File: src/rtl/ifu_rvc_aligner.sv
// ifu_rvc_aligner: realigns 32-bit fetch words from the fetch FIFO into a
// stream of 16-bit (RVC) and 32-bit RISC-V instructions for decode.
// Straddling 32-bit instructions are assembled from a held upper halfword.
module ifu_rvc_aligner #(
   parameter int              PC_W     = 32,
   parameter logic [PC_W-1:0] RESET_PC = PC_W'(32'h8000_0000)
) (
   input  logic            clk,
   input  logic            rst,
   input  logic            fifo_unempty,
   input  logic [31:0]     fifo_data,
   output logic            fifo_r_req,
   input  logic            flush,
   input  logic [PC_W-1:0] flush_pc,
   output logic            inst_valid,
   input  logic            inst_ready,
   output logic [31:0]     inst,
   output logic [PC_W-1:0] inst_pc,
   output logic            inst_is_rvc
);

   typedef struct packed {
      logic [PC_W-1:0] pc;      // PC of the next instruction to emit
      logic            off;     // next halfword within head word (1 = upper)
      logic            hold_v;  // upper half of a straddling inst is held
      logic [15:0]     hold;
   } state_t;

   state_t          st_q, st_d;
   logic [15:0]     lo, hi;
   logic            lo_rvc, hi_rvc;
   logic            pop_on_fire;   // accepted inst ends in the head word's upper half
   logic            load_hold;     // upper half starts a straddling inst
   logic            fire;
   logic [PC_W-1:0] pc_p2, pc_p4;

   assign lo     = fifo_data[15:0];
   assign hi     = fifo_data[31:16];
   assign lo_rvc = (lo[1:0] != 2'b11);
   assign hi_rvc = (hi[1:0] != 2'b11);
   assign pc_p2  = st_q.pc + PC_W'(2);
   assign pc_p4  = st_q.pc + PC_W'(4);

   // Select the instruction at the current halfword; inst_ready is not used
   // here so inst_valid never depends on it.
   always_comb begin
      inst_valid  = 1'b0;
      inst        = fifo_data;
      inst_is_rvc = 1'b0;
      pop_on_fire = 1'b0;
      load_hold   = 1'b0;
      if (st_q.hold_v) begin
         inst_valid = fifo_unempty;
         inst       = {lo, st_q.hold};
      end else if (!st_q.off) begin
         inst_valid = fifo_unempty;
         if (lo_rvc) begin
            inst        = {16'h0, lo};
            inst_is_rvc = 1'b1;
         end else begin
            inst        = fifo_data;
            pop_on_fire = 1'b1;
         end
      end else if (hi_rvc) begin
         inst_valid  = fifo_unempty;
         inst        = {16'h0, hi};
         inst_is_rvc = 1'b1;
         pop_on_fire = 1'b1;
      end else begin
         // straddle: stash the upper half and pop, no instruction this cycle
         load_hold = fifo_unempty;
      end
      if (flush) begin
         inst_valid = 1'b0;
         load_hold  = 1'b0;
      end
   end

   assign fire       = inst_valid & inst_ready;
   assign fifo_r_req = (fire & pop_on_fire) | load_hold;
   assign inst_pc    = st_q.pc;

   // Next state: flush over fire over hold load.
   always_comb begin
      st_d = st_q;
      if (flush) begin
         st_d.pc     = flush_pc;
         st_d.off    = flush_pc[1];
         st_d.hold_v = 1'b0;
      end else if (fire) begin
         if (st_q.hold_v) begin
            st_d.hold_v = 1'b0;
            st_d.off    = 1'b1;
            st_d.pc     = pc_p4;
         end else if (!st_q.off) begin
            if (lo_rvc) begin
               st_d.off = 1'b1;
               st_d.pc  = pc_p2;
            end else begin
               st_d.pc  = pc_p4;
            end
         end else begin
            st_d.off = 1'b0;
            st_d.pc  = pc_p2;
         end
      end else if (load_hold) begin
         st_d.hold   = hi;
         st_d.hold_v = 1'b1;
         st_d.off    = 1'b0;
      end
   end

   // State register with synchronous active-low reset; a held half is dropped.
   always_ff @(posedge clk) begin
      if (!rst) begin
         st_q <= '{pc: RESET_PC, off: RESET_PC[1], hold_v: 1'b0, hold: 16'h0};
      end else begin
         st_q <= st_d;
      end
   end

endmodule

File: config.mk
export PLATFORM = ihp-sg13g2
export DESIGN_NAME = ifu_rvc_aligner
export DESIGN_NICKNAME = d
export VERILOG_FILES = /design/src/rtl/ifu_rvc_aligner.sv
export SDC_FILE = /design/constraint.sdc
export NUM_CORES = 1
export LEC_CHECK = 0
export ABC_CLOCK_PERIOD_IN_PS = 1600
export CORE_ASPECT_RATIO = 1.1
export CORE_UTILIZATION = 30
export DETAILED_ROUTE_END_ITERATION = 10
export DONT_BUFFER_PORTS = 1
export SYNTH_ARGS = -nofsm -noshare
export SYNTH_HDL_FRONTEND = slang
export SYNTH_SLANG_ARGS = --single-unit
File: constraint.sdc
create_clock -name clk -period 1.6 [get_ports clk]
set_input_delay 0.16 -clock clk [delete_from_list [all_inputs] [get_ports clk]]
set_output_delay 0.16 -clock clk [all_outputs]
set_load 0.03 [all_outputs]
==> reports/results.tsv, run 1 <==
stage	metric	value	unit
logic_synthesis	sequential area share after synthesis	0.358	
logic_synthesis	Yosys top cell by area	dfrbpq_1	
routing	post-route ant nets	0	
logic_synthesis	synthesized flop and latch total	50	
routing	drt total wl	18100	µm
logic_synthesis	top post-synthesis cells by count	69 x nand2_1, 66 x buf_1, 60 x a21oi_1, 52 x o21ai_1, 50 x dfrbpq_1	
setup_path	Worst R2R Start	st_q[17]$_SDFFE_PN0P_	
setup_path	Req. time, crit path	1660	ps
finish	Post-Layout Cell Count	608	
cts	Worst-Skew Late Latency	180	ps
timing	final worst slack	87.7	ps
cts	CTS clock-pin slew for the worst setup and hold paths	30	ps
routing	drt initial violations	213	
routing	DR vias	3747	
logic_synthesis	Mapped Area	0.00685	mm²
cts	clock buffer count from CTS	9	
logic_synthesis	Synth top area share	0.358	
die	DIE AREA	0.0346	mm²
logic_synthesis	Post-Syn Instances	536	
run	MaxCap Viol Count	0	
die	Die X	179	µm
die	tap cell count	0	
global_route	initial antenna violation count	0	
finish	proportion of layout cells with a drive suffix above 1	0.0428	
logic_synthesis	syn_area_per_cell	12.8	µm²
setup_path	R2R setup slack	90	ps
cts	number of H-tree levels	3	
setup_path	Worst setup SP type	flop	
die	core area	0.0222	mm²
die	Initial Util	0.308	
place	Post-Place Cell Area	0.00716	mm²
logic_synthesis	YS warnings	1	
finish	final core occ	0.336	
finish	Inserted Diodes	0	
die	chip height	193	µm
timing	setup_tns	0	ps
global_route	vias in the first global route	3773	
timing	RSZ-0062 raised after global routing	false	
place	placer congestion estimate	0.522	
setup_path	Worst Setup EP	inst_pc[27]$_SDFFE_PN0P_	
timing	Least-Margin Pin Slew	417	ps
place	hpwl dp	15100	µm
die	I/O Pins	136	
finish	filler cell count	1520	
pwr	Max IR drop VDD	4360	µV
logic_synthesis	Synth cell types	31	
finish	Finished Cell Area	0.00747	mm²
routing	routed vias/inst	6.16	
min_path	worst hold path class	in -> reg	
setup_path	CP startpoint	st_q[17]$_SDFFE_PN0P_	
timing	final setup violation count	0	
timing	crit share post-route	0.945	
cts	Max Buffers Root-to-Sink	2	
global_route	gr usage total	0.0692	
setup_path	CP Max Fanout	5	
logic_synthesis	Synth area leaders	dfrbpq_1 36%, a21oi_1 7.9%, nand2_1 7.3%, buf_1 7.0%, o21ai_1 6.9%	
cts	CTS tree	built	
cts	CTS sink cnt	50	
pwr	PwrDens	399	mW/mm²
cts	hold buffers post-CTS	0	
setup_path	Register-to-Register Path Depth	5	
place	Post-Place Setup Slack	120	ps
routing	WL per Instance	29.8	µm
die	# rows	41	
timing	Slew HR	0.834	
setup_path	reg2reg end	inst_pc[27]$_SDFFE_PN0P_	
logic_synthesis	most common cell in the netlist	nand2_1	
setup_path	Setup CP Type	reg -> reg	
logic_synthesis	Post-synth top flop	dfrbpq_1	
global_route	largest net degree at the start of global routing	36	
global_route	global route overflow	0	
pwr	Leakage	937	nW
finish	fin nets	673	
setup_path	crit end category	flop	
timing	Final min period	1510	ps
timing	max-fanout violation count	0	
timing	final hold viol count	0	
outcome	run status	completed	
routing	# DRC	0	
routing	DRT Pass-1 Iters	4	
place	Cells after DPL	587	
timing	f_max	661	MHz
place	port bufs	0	
global_route	first-pass GRT wire length	26900	µm
timing	clock skew	4.61	ps
setup_path	worst path arrival time	1570	ps
timing	Slew Limit Fails	0	
finish	P&R area growth vs syn	9.11	%
cts	clock root buffer	buf_8	
==> per-layer routing <==
layer / vias up / GRT usage / wire length [µm]
Metal1: 1950 / - / -
Metal2: 1709 / 0.172 / 9380
Metal3: 86 / 0.111 / 8220
Metal4: 2 / 0 / 461
Metal5: - / 0 / 40
==> how the worst min path moves through the flow <==
stage / from / end / slack [ps] / cells after the start
finish: rst / inst_pc[28]$_SDFFE_PN0P_ / 70 / 1
global route: rst / inst_pc[28]$_SDFFE_PN0P_ / 60 / 1
CTS: rst / inst_pc[28]$_SDFFE_PN0P_ / 70 / 1
detailed placement: rst / inst_pc[28]$_SDFFE_PN0P_ / 260 / 1
global placement: rst / inst_pc[2]$_SDFFE_PN0P_ / 260 / 1
floorplan: flush_pc[13] / inst_pc[13]$_SDFFE_PN0P_ / 260 / 2
==> where the power goes <==
| group | internal, mW | total, mW | switching [mW] |
|---|---|---|---|
| clock | 0.426 | 0.765 | 0.338 |
| sequential | 1.75 | 1.79 | 0.0358 |
| combinational | 0.123 | 0.428 | 0.305 |
==> through the flow <==
stage                     power (mW)  hold slack (ps)
after floorplan                 2.15              263
after global placement          2.22              261
after detailed placement        2.23              263
after CTS                       3.00             66.6
after global routing            3.10             59.4
final                           2.98             70.0
==> registers in the layout, summed over array words and instances, names as in the netlist <==
signal   flops
inst_pc     32
st_q        18
==> placed cells by master, fill, tap and decap left out, types with 10 or more instances in the layout <==
cell type,instances
buf_2,13
o21ai_1,52
nand3_1,19
nand2b_1,11
and2_1,22
a221oi_1,11
buf_1,70
nand4_1,16
dfrbpq_1,50
inv_1,46
nor2_1,19
nand2_1,69
a21oi_1,60
buf_8,10
a22oi_1,22
tiehi,50
==> what timing repair did <==
action / 4_1_cts / 5_1_grt
setup buffers: 0 / 6
endpoints found under the setup margin: 3 / 20
gates resized for setup: 1 / 8
pin swaps: 0 / 2
==> critical path, cell delays in order, from the launching register on <==
cell      delay (ps)
dfrbpq_1         200
nand3b_1         140
a221oi_1         380
nand3_1          340
o21ai_1          160
and4_1           180
==> final cells by class <==
| cell class | count | area (µm²) | share of cell area |
|---|---|---|---|
| timing repair buffer | 85 | 664 | 0.0889 |
| sequential | 50 | 2450 | 0.328 |
| clock inverter | 6 | 32.7 | 0.00437 |
| tie | 50 | 363 | 0.0486 |
| multi-input combinational | 368 | 3530 | 0.473 |
| inverter | 40 | 218 | 0.0291 |
| clock buffer | 9 | 212 | 0.0284 |
==> cells by family after synthesis <==
kind of cell              count (synthesis)  synth area share
AOI/OAI and AO/OA                       147             0.210
xor gates and xnor gates                  6            0.0127
buffers and inverters                   117             0.126
DFF                                      50             0.358
muxes                                     6            0.0159
other                                     1           0.00106
and+or+nand+nor                         209             0.277
Power figures use the tool's default switching activity.
==> run 2, diff against run 1 <==
- ABC_CLOCK_PERIOD_IN_PS: 1600 -> 1370
- CAP_MARGIN: not set -> 20
- REMOVE_ABC_BUFFERS: not set -> 1
- clock period: 1.6 -> 1.37 ns (I/O delays scaled with it)
==> run 2 against run 1 <==
  * Register-to-register slack got worse by 70 ps
  * Cell area rose by 6.2%
  * Critical path depth did not move
  * Utilization rose by 2.1 points
  * Non-clock buffer count rose by 34
  * Total power rose by 19%
  * Sequential cell count did not move
  * Die area did not move
  * Largest power group unchanged
==> reports/results.tsv, run 2 (synthesis gave the netlist of run 1 again) <==
stage	metric	value	unit	change
timing	Least-Margin Pin Slew	300	ps	-117 ps
die	DIE AREA	0.0346	mm²	unchanged
setup_path	cell chain of the critical path	nand4_1, nor4_1, nand4_1, mux2_1, and4_1		
setup_path	worst path arrival time	1410	ps	-160 ps
die	Initial Util	0.308		unchanged
global_route	vias in the first global route	3864		+2.4%
global_route	first-pass GRT wire length	26600	µm	-1.1%
timing	final worst slack	21.4	ps	-66.3 ps
min_path	worst hold path class	in -> reg		
cts	clock buffer count from CTS	9		unchanged
setup_path	Most common cell on crit path	nand4_1		
routing	DR WL Metal3	8760	µm	+6.6%
die	tap cell count	0		unchanged
place	Post-Place Setup Slack	27.4	ps	-93.0 ps
global_route	gr usage total	0.0686		-0.000602
die	chip height	193	µm	unchanged
timing	f_max	742	MHz	+12%
finish	P&R area growth vs syn	15.9	%	
cts	Max Buffers Root-to-Sink	2		unchanged
cts	number of H-tree levels	3		unchanged
routing	WL per Instance	28.8	µm	-3.3%
cts	CTS tree	built		
routing	wl on Metal2	9130	µm	-2.6%
die	Die X	179	µm	unchanged
global_route	initial antenna violation count	0		unchanged
global_route	global route overflow	0		unchanged
finish	proportion of layout cells with a drive suffix above 1	0.115		+0.0725
setup_path	CP Max Fanout	5		unchanged
pwr	Max IR drop VDD	9070	µV	+110%
run	MaxCap Viol Count	0		unchanged
die	core area	0.0222	mm²	unchanged
pwr	Leakage	923	nW	-1.5%
timing	Final min period	1350	ps	-164 ps
routing	post-route ant nets	0		unchanged
cts	CTS sink cnt	50		unchanged
timing	RSZ-0062 raised after global routing	true		
routing	drt total wl	18500	µm	+2.1%
timing	final hold viol count	0		unchanged
cts	CTS clock-pin slew for the worst setup and hold paths	30	ps	about the same
setup_path	slowest stage cell, crit path	nor4_1		
setup_path	Req. time, crit path	1430	ps	-230 ps
place	placer congestion estimate	0.540		+3.4%
setup_path	Setup CP Type	reg -> reg		
place	hpwl dp	15200	µm	+0.49%
cts	Worst-Skew Late Latency	180	ps	about the same
setup_path	Crit path largest cell delay	320	ps	-60 ps
cts	clock root buffer	buf_8		
routing	routed wl Metal4	588	µm	+28%
routing	DR vias	3925		+4.8%
global_route	largest net degree at the start of global routing	36		unchanged
routing	drt initial violations	207		-2.8%
finish	commonest non-fill, non-tap cells in the layout	73 x buf_1, 67 x nand2_1, 60 x a21oi_1, 52 x o21ai_1, 50 x tiehi		
pwr	PwrDens	446	mW/mm²	+12%
routing	# DRC	0		unchanged
die	I/O Pins	136		unchanged
die	# rows	41		unchanged
timing	clock skew	3.39	ps	-1.22 ps
timing	Slew HR	0.880		+0.0467
routing	DRT Pass-1 Iters	5		+1
timing	crit share post-route	0.984		+0.0392
timing	max-fanout violation count	0		unchanged
setup_path	Worst setup SP type	flop		
finish	fin nets	707		+5.1%
routing	routed vias/inst	6.11		-0.80%
timing	Slew Limit Fails	0		unchanged
finish	max FFs per register	32		unchanged
setup_path	crit end category	flop		
timing	Post-Route Hold Slack	44.5	ps	-25.5 ps
place	port bufs	0		unchanged
timing	final setup violation count	0		unchanged
finish	most common cell after layout, fill and taps aside	buf_1		
finish	Inserted Diodes	0		unchanged
outcome	run status	completed		
[run 2: changes by cell type in the layout (fill, tap and decap cells not counted), sizes merged]
cell / change
buf: +34
[run 2: layout make-up]
cell class,instances,area [µm²]
fillers,1477,14300
multi-input cells,368,3550
flip-flops and latches,50,2450
repair buffers,119,1090
tie cells,50,363
inverters,40,238
clock buffers,9,212
clock inverters,6,32.7
[run 2: path summary, 6_finish.rpt]
path | startpoint | end | slack (ps) | cells past startpoint
max | inst_pc[19]$_SDFFE_PN0P_ | inst_pc[30]$_SDFFE_PN0P_ | 20 | 5
min | flush | inst_pc[25]$_SDFFE_PN0P_ | 40 | 1
max reg2reg | inst_pc[19]$_SDFFE_PN0P_ | inst_pc[30]$_SDFFE_PN0P_ | 20 | 5
min reg2reg | st_q[15]$_SDFFE_PN0P_ | st_q[15]$_SDFFE_PN0P_ | 300 | 2
[run 2: timing repair]
item	4_1_cts	5_1_grt
pin swaps	0	10
setup endpoints to repair	27	58
hold buffers	0	0
setup buffers	1	17
resized for setup	15	45
[run 2: critical path, delay by kind of cell (launching register included)]
kind / cells / cell delay (ps)
flip-flops: 1 / 220
AND/OR/NAND/NOR: 4 / 850
multiplexers: 1 / 180
[run 2: power by group]
part	internal, mW	switching (mW)	total [mW]
logic	0.180	0.375	0.555
clock network	0.497	0.398	0.896
registers	2.05	0.0378	2.09
total	2.73	0.810	3.54
[run 2: routing by layer]
metal	part of all wire	global-route usage
Metal5	0	0
Metal4	0.032	0.00130
Metal3	0.47	0.116
Metal2	0.49	0.161
[run 2: per-stage QoR]
stage	cell area, µm²	TNS [ps]	cells	util	total power [mW]
6_report	7940	0	642	0.357	3.54
5_1_grt	7940	-234	642	0.357	3.67
4_1_cts	7620	0	625	0.343	3.53
3_5_place_dp	7340	0	609	0.330	2.62
3_3_place_gp	7340	0	609	0.330	2.61
2_1_floorplan	6560	-22310	508	-	2.45
==> run 3, diff against run 2 <==
- RECOVER_POWER: not set -> 100
==> run 3 against run 2 <==
  * Utilization fell by 0.45 points
  * Worst setup slack got worse by 5.2 ps
  * Via count fell by 0.41%
  * Worst hold slack improved by 1.3 ps
  * Clock skew barely moved
  * Clock power barely moved
  * Sequential cell count did not move
  * Die area did not move
  * First-iteration DRC count fell by 6.3%
  * Fmax fell by 0.39%
==> reports/results.tsv, run 3 (synthesis gave the netlist of run 1 again) <==
stage	metric	value	unit	change
routing	# DRC	0		unchanged
setup_path	CP startpoint	inst_pc[19]$_SDFFE_PN0P_		
die	tap cell count	0		unchanged
die	# rows	41		unchanged
timing	Slew HR	0.878		-0.00192
die	I/O Pins	136		unchanged
die	Die X	179	µm	unchanged
cts	CTS clock-pin slew for the worst setup and hold paths	30	ps	about the same
cts	CTS sink cnt	50		unchanged
setup_path	Most common cell on crit path	nand4_1		
timing	max-fanout violation count	0		unchanged
setup_path	CP Depth	5		unchanged
cts	Worst-Skew Late Latency	180	ps	about the same
finish	proportion of layout cells with a drive suffix above 1	0.0779		-0.0374
cts	CTS tree	built		
min_path	worst hold path class	in -> reg		
routing	drt initial violations	194		-6.3%
setup_path	Req. time, crit path	1430	ps	about the same
cts	Max Buffers Root-to-Sink	2		unchanged
place	hpwl dp	15200	µm	unchanged
cts	clock buffer count from CTS	9		unchanged
place	Post-Place Setup Slack	27.4	ps	unchanged
outcome	run status	completed		
timing	Least-Margin Pin Slew	305	ps	+4.81 ps
finish	P&R area growth vs syn	14.4	%	
timing	Final min period	1350	ps	+5.24 ps
setup_path	Worst path top cell family by delay	simple AND/OR/NAND/NOR gates		
setup_path	cell chain of the critical path	nand4_1, nor4_1, nand4_1, mux2_1, and4_1		
routing	routed vias/inst	6.09		-0.41%
timing	RSZ-0062 raised after global routing	true		
routing	DR vias	3909		-0.41%
finish	Finished Cell Area	0.00784	mm²	-1.3%
pwr	PwrDens	450	mW/mm²	+0.90%
global_route	gr usage total	0.0686		unchanged
global_route	global route overflow	0		unchanged
setup_path	slowest stage cell, crit path	nor4_1		
die	core area	0.0222	mm²	unchanged
setup_path	Register-to-Register Path Depth	5		unchanged
timing	f_max	739	MHz	-0.39%
global_route	initial antenna violation count	0		unchanged
finish	commonest non-fill, non-tap cells in the layout	89 x buf_1, 67 x nand2_1, 60 x a21oi_1, 52 x o21ai_1, 50 x tiehi		
timing	final hold viol count	0		unchanged
finish	Inserted Diodes	0		unchanged
setup_path	crit end category	flop		
setup_path	CP bufs+invs	0		unchanged
place	port bufs	0		unchanged
place	placer congestion estimate	0.540		unchanged
die	chip height	193	µm	unchanged
finish	fin nets	707		unchanged
cts	number of H-tree levels	3		unchanged
timing	Slew Limit Fails	0		unchanged
timing	final worst slack	16.1	ps	-5.24 ps
routing	DRT Pass-1 Iters	4		-1
min_path	Hold Startpoint	rst		
global_route	vias in the first global route	3864		unchanged
setup_path	R2R setup slack	20	ps	about the same
timing	crit share post-route	0.988		+0.00383
die	DIE AREA	0.0346	mm²	unchanged
timing	setup_tns	0	ps	unchanged
min_path	Hold Path Depth	1		unchanged
routing	WL per Instance	28.8	µm	about the same
global_route	largest net degree at the start of global routing	36		unchanged
cts	clock root buffer	buf_8		
setup_path	worst path arrival time	1420	ps	about the same
routing	post-route ant nets	0		unchanged
routing	drt total wl	18500	µm	about the same
timing	clock skew	3.40	ps	+0.00717 ps
die	Initial Util	0.308		unchanged
finish	most common cell after layout, fill and taps aside	buf_1		
setup_path	Worst R2R Start	inst_pc[19]$_SDFFE_PN0P_		
run	MaxCap Viol Count	0		unchanged
timing	final setup violation count	0		unchanged
setup_path	CP Max Fanout	5		unchanged
cts	hold buffers post-CTS	0		unchanged
setup_path	Setup CP Type	reg -> reg		
pwr	Max IR drop VDD	9050	µV	-0.23%
setup_path	Worst setup SP type	flop		
global_route	first-pass GRT wire length	26600	µm	unchanged
pwr	Leakage	923	nW	about the same
setup_path	Crit path largest cell delay	320	ps	about the same
place	Post-Place Cell Area	0.00734	mm²	unchanged
finish	max FFs per register	32		unchanged
[run 3: per-layer routing]
metal	track usage	wire length, µm
Metal5	0	2
Metal3	0.116	8780
Metal4	0.00130	408
Metal2	0.161	9290
[run 3: worst paths after layout]
kind,end
worst max register to register,inst_pc[30]$_SDFFE_PN0P_
worst min register to register,st_q[15]$_SDFFE_PN0P_
worst min-delay path,inst_pc[2]$_SDFFE_PN0P_
worst max-delay path,inst_pc[30]$_SDFFE_PN0P_
[run 3: timing repair]
action,4_1_cts,5_1_grt
endpoints found under the setup margin,27,58
setup buffers,1,17
resized for setup,15,45
endpoints found under the hold margin,0,0
pin swaps,0,10
[run 3: layout make-up]
type                       instances  area [µm²]
clock buffer                       9         212
clock inverter                     6        32.7
sequential                        50        2450
timing repair buffer             119        1010
tie                               50         363
fill                            1497       14400
inverter                          40         225
multi-input combinational        368        3550
[run 3: worst reg2reg max path, stage by stage (launching register included)]
cell and delay, ps:
dfrbpq_1 220, nand4_1 160, nor4_1 320, nand4_1 220
mux2_1 180, and4_1 150
[run 3: through the flow]
stage                     total power [mW]  std cells  utilization  hold slack, ps
after global routing                  3.66        642        0.352            43.6
final                                 3.52        642        0.352            45.8
after floorplan                       2.45        508            -             217
after CTS                             3.53        625        0.343            39.0
after detailed placement              2.62        609        0.330             236
after global placement                2.61        609        0.330             238
[run 3: report_power, final]
part / switching, mW / internal (mW)
clock: 0.399 / 0.497
combinational: 0.373 / 0.168
sequential: 0.0375 / 2.05
total: 0.809 / 2.71
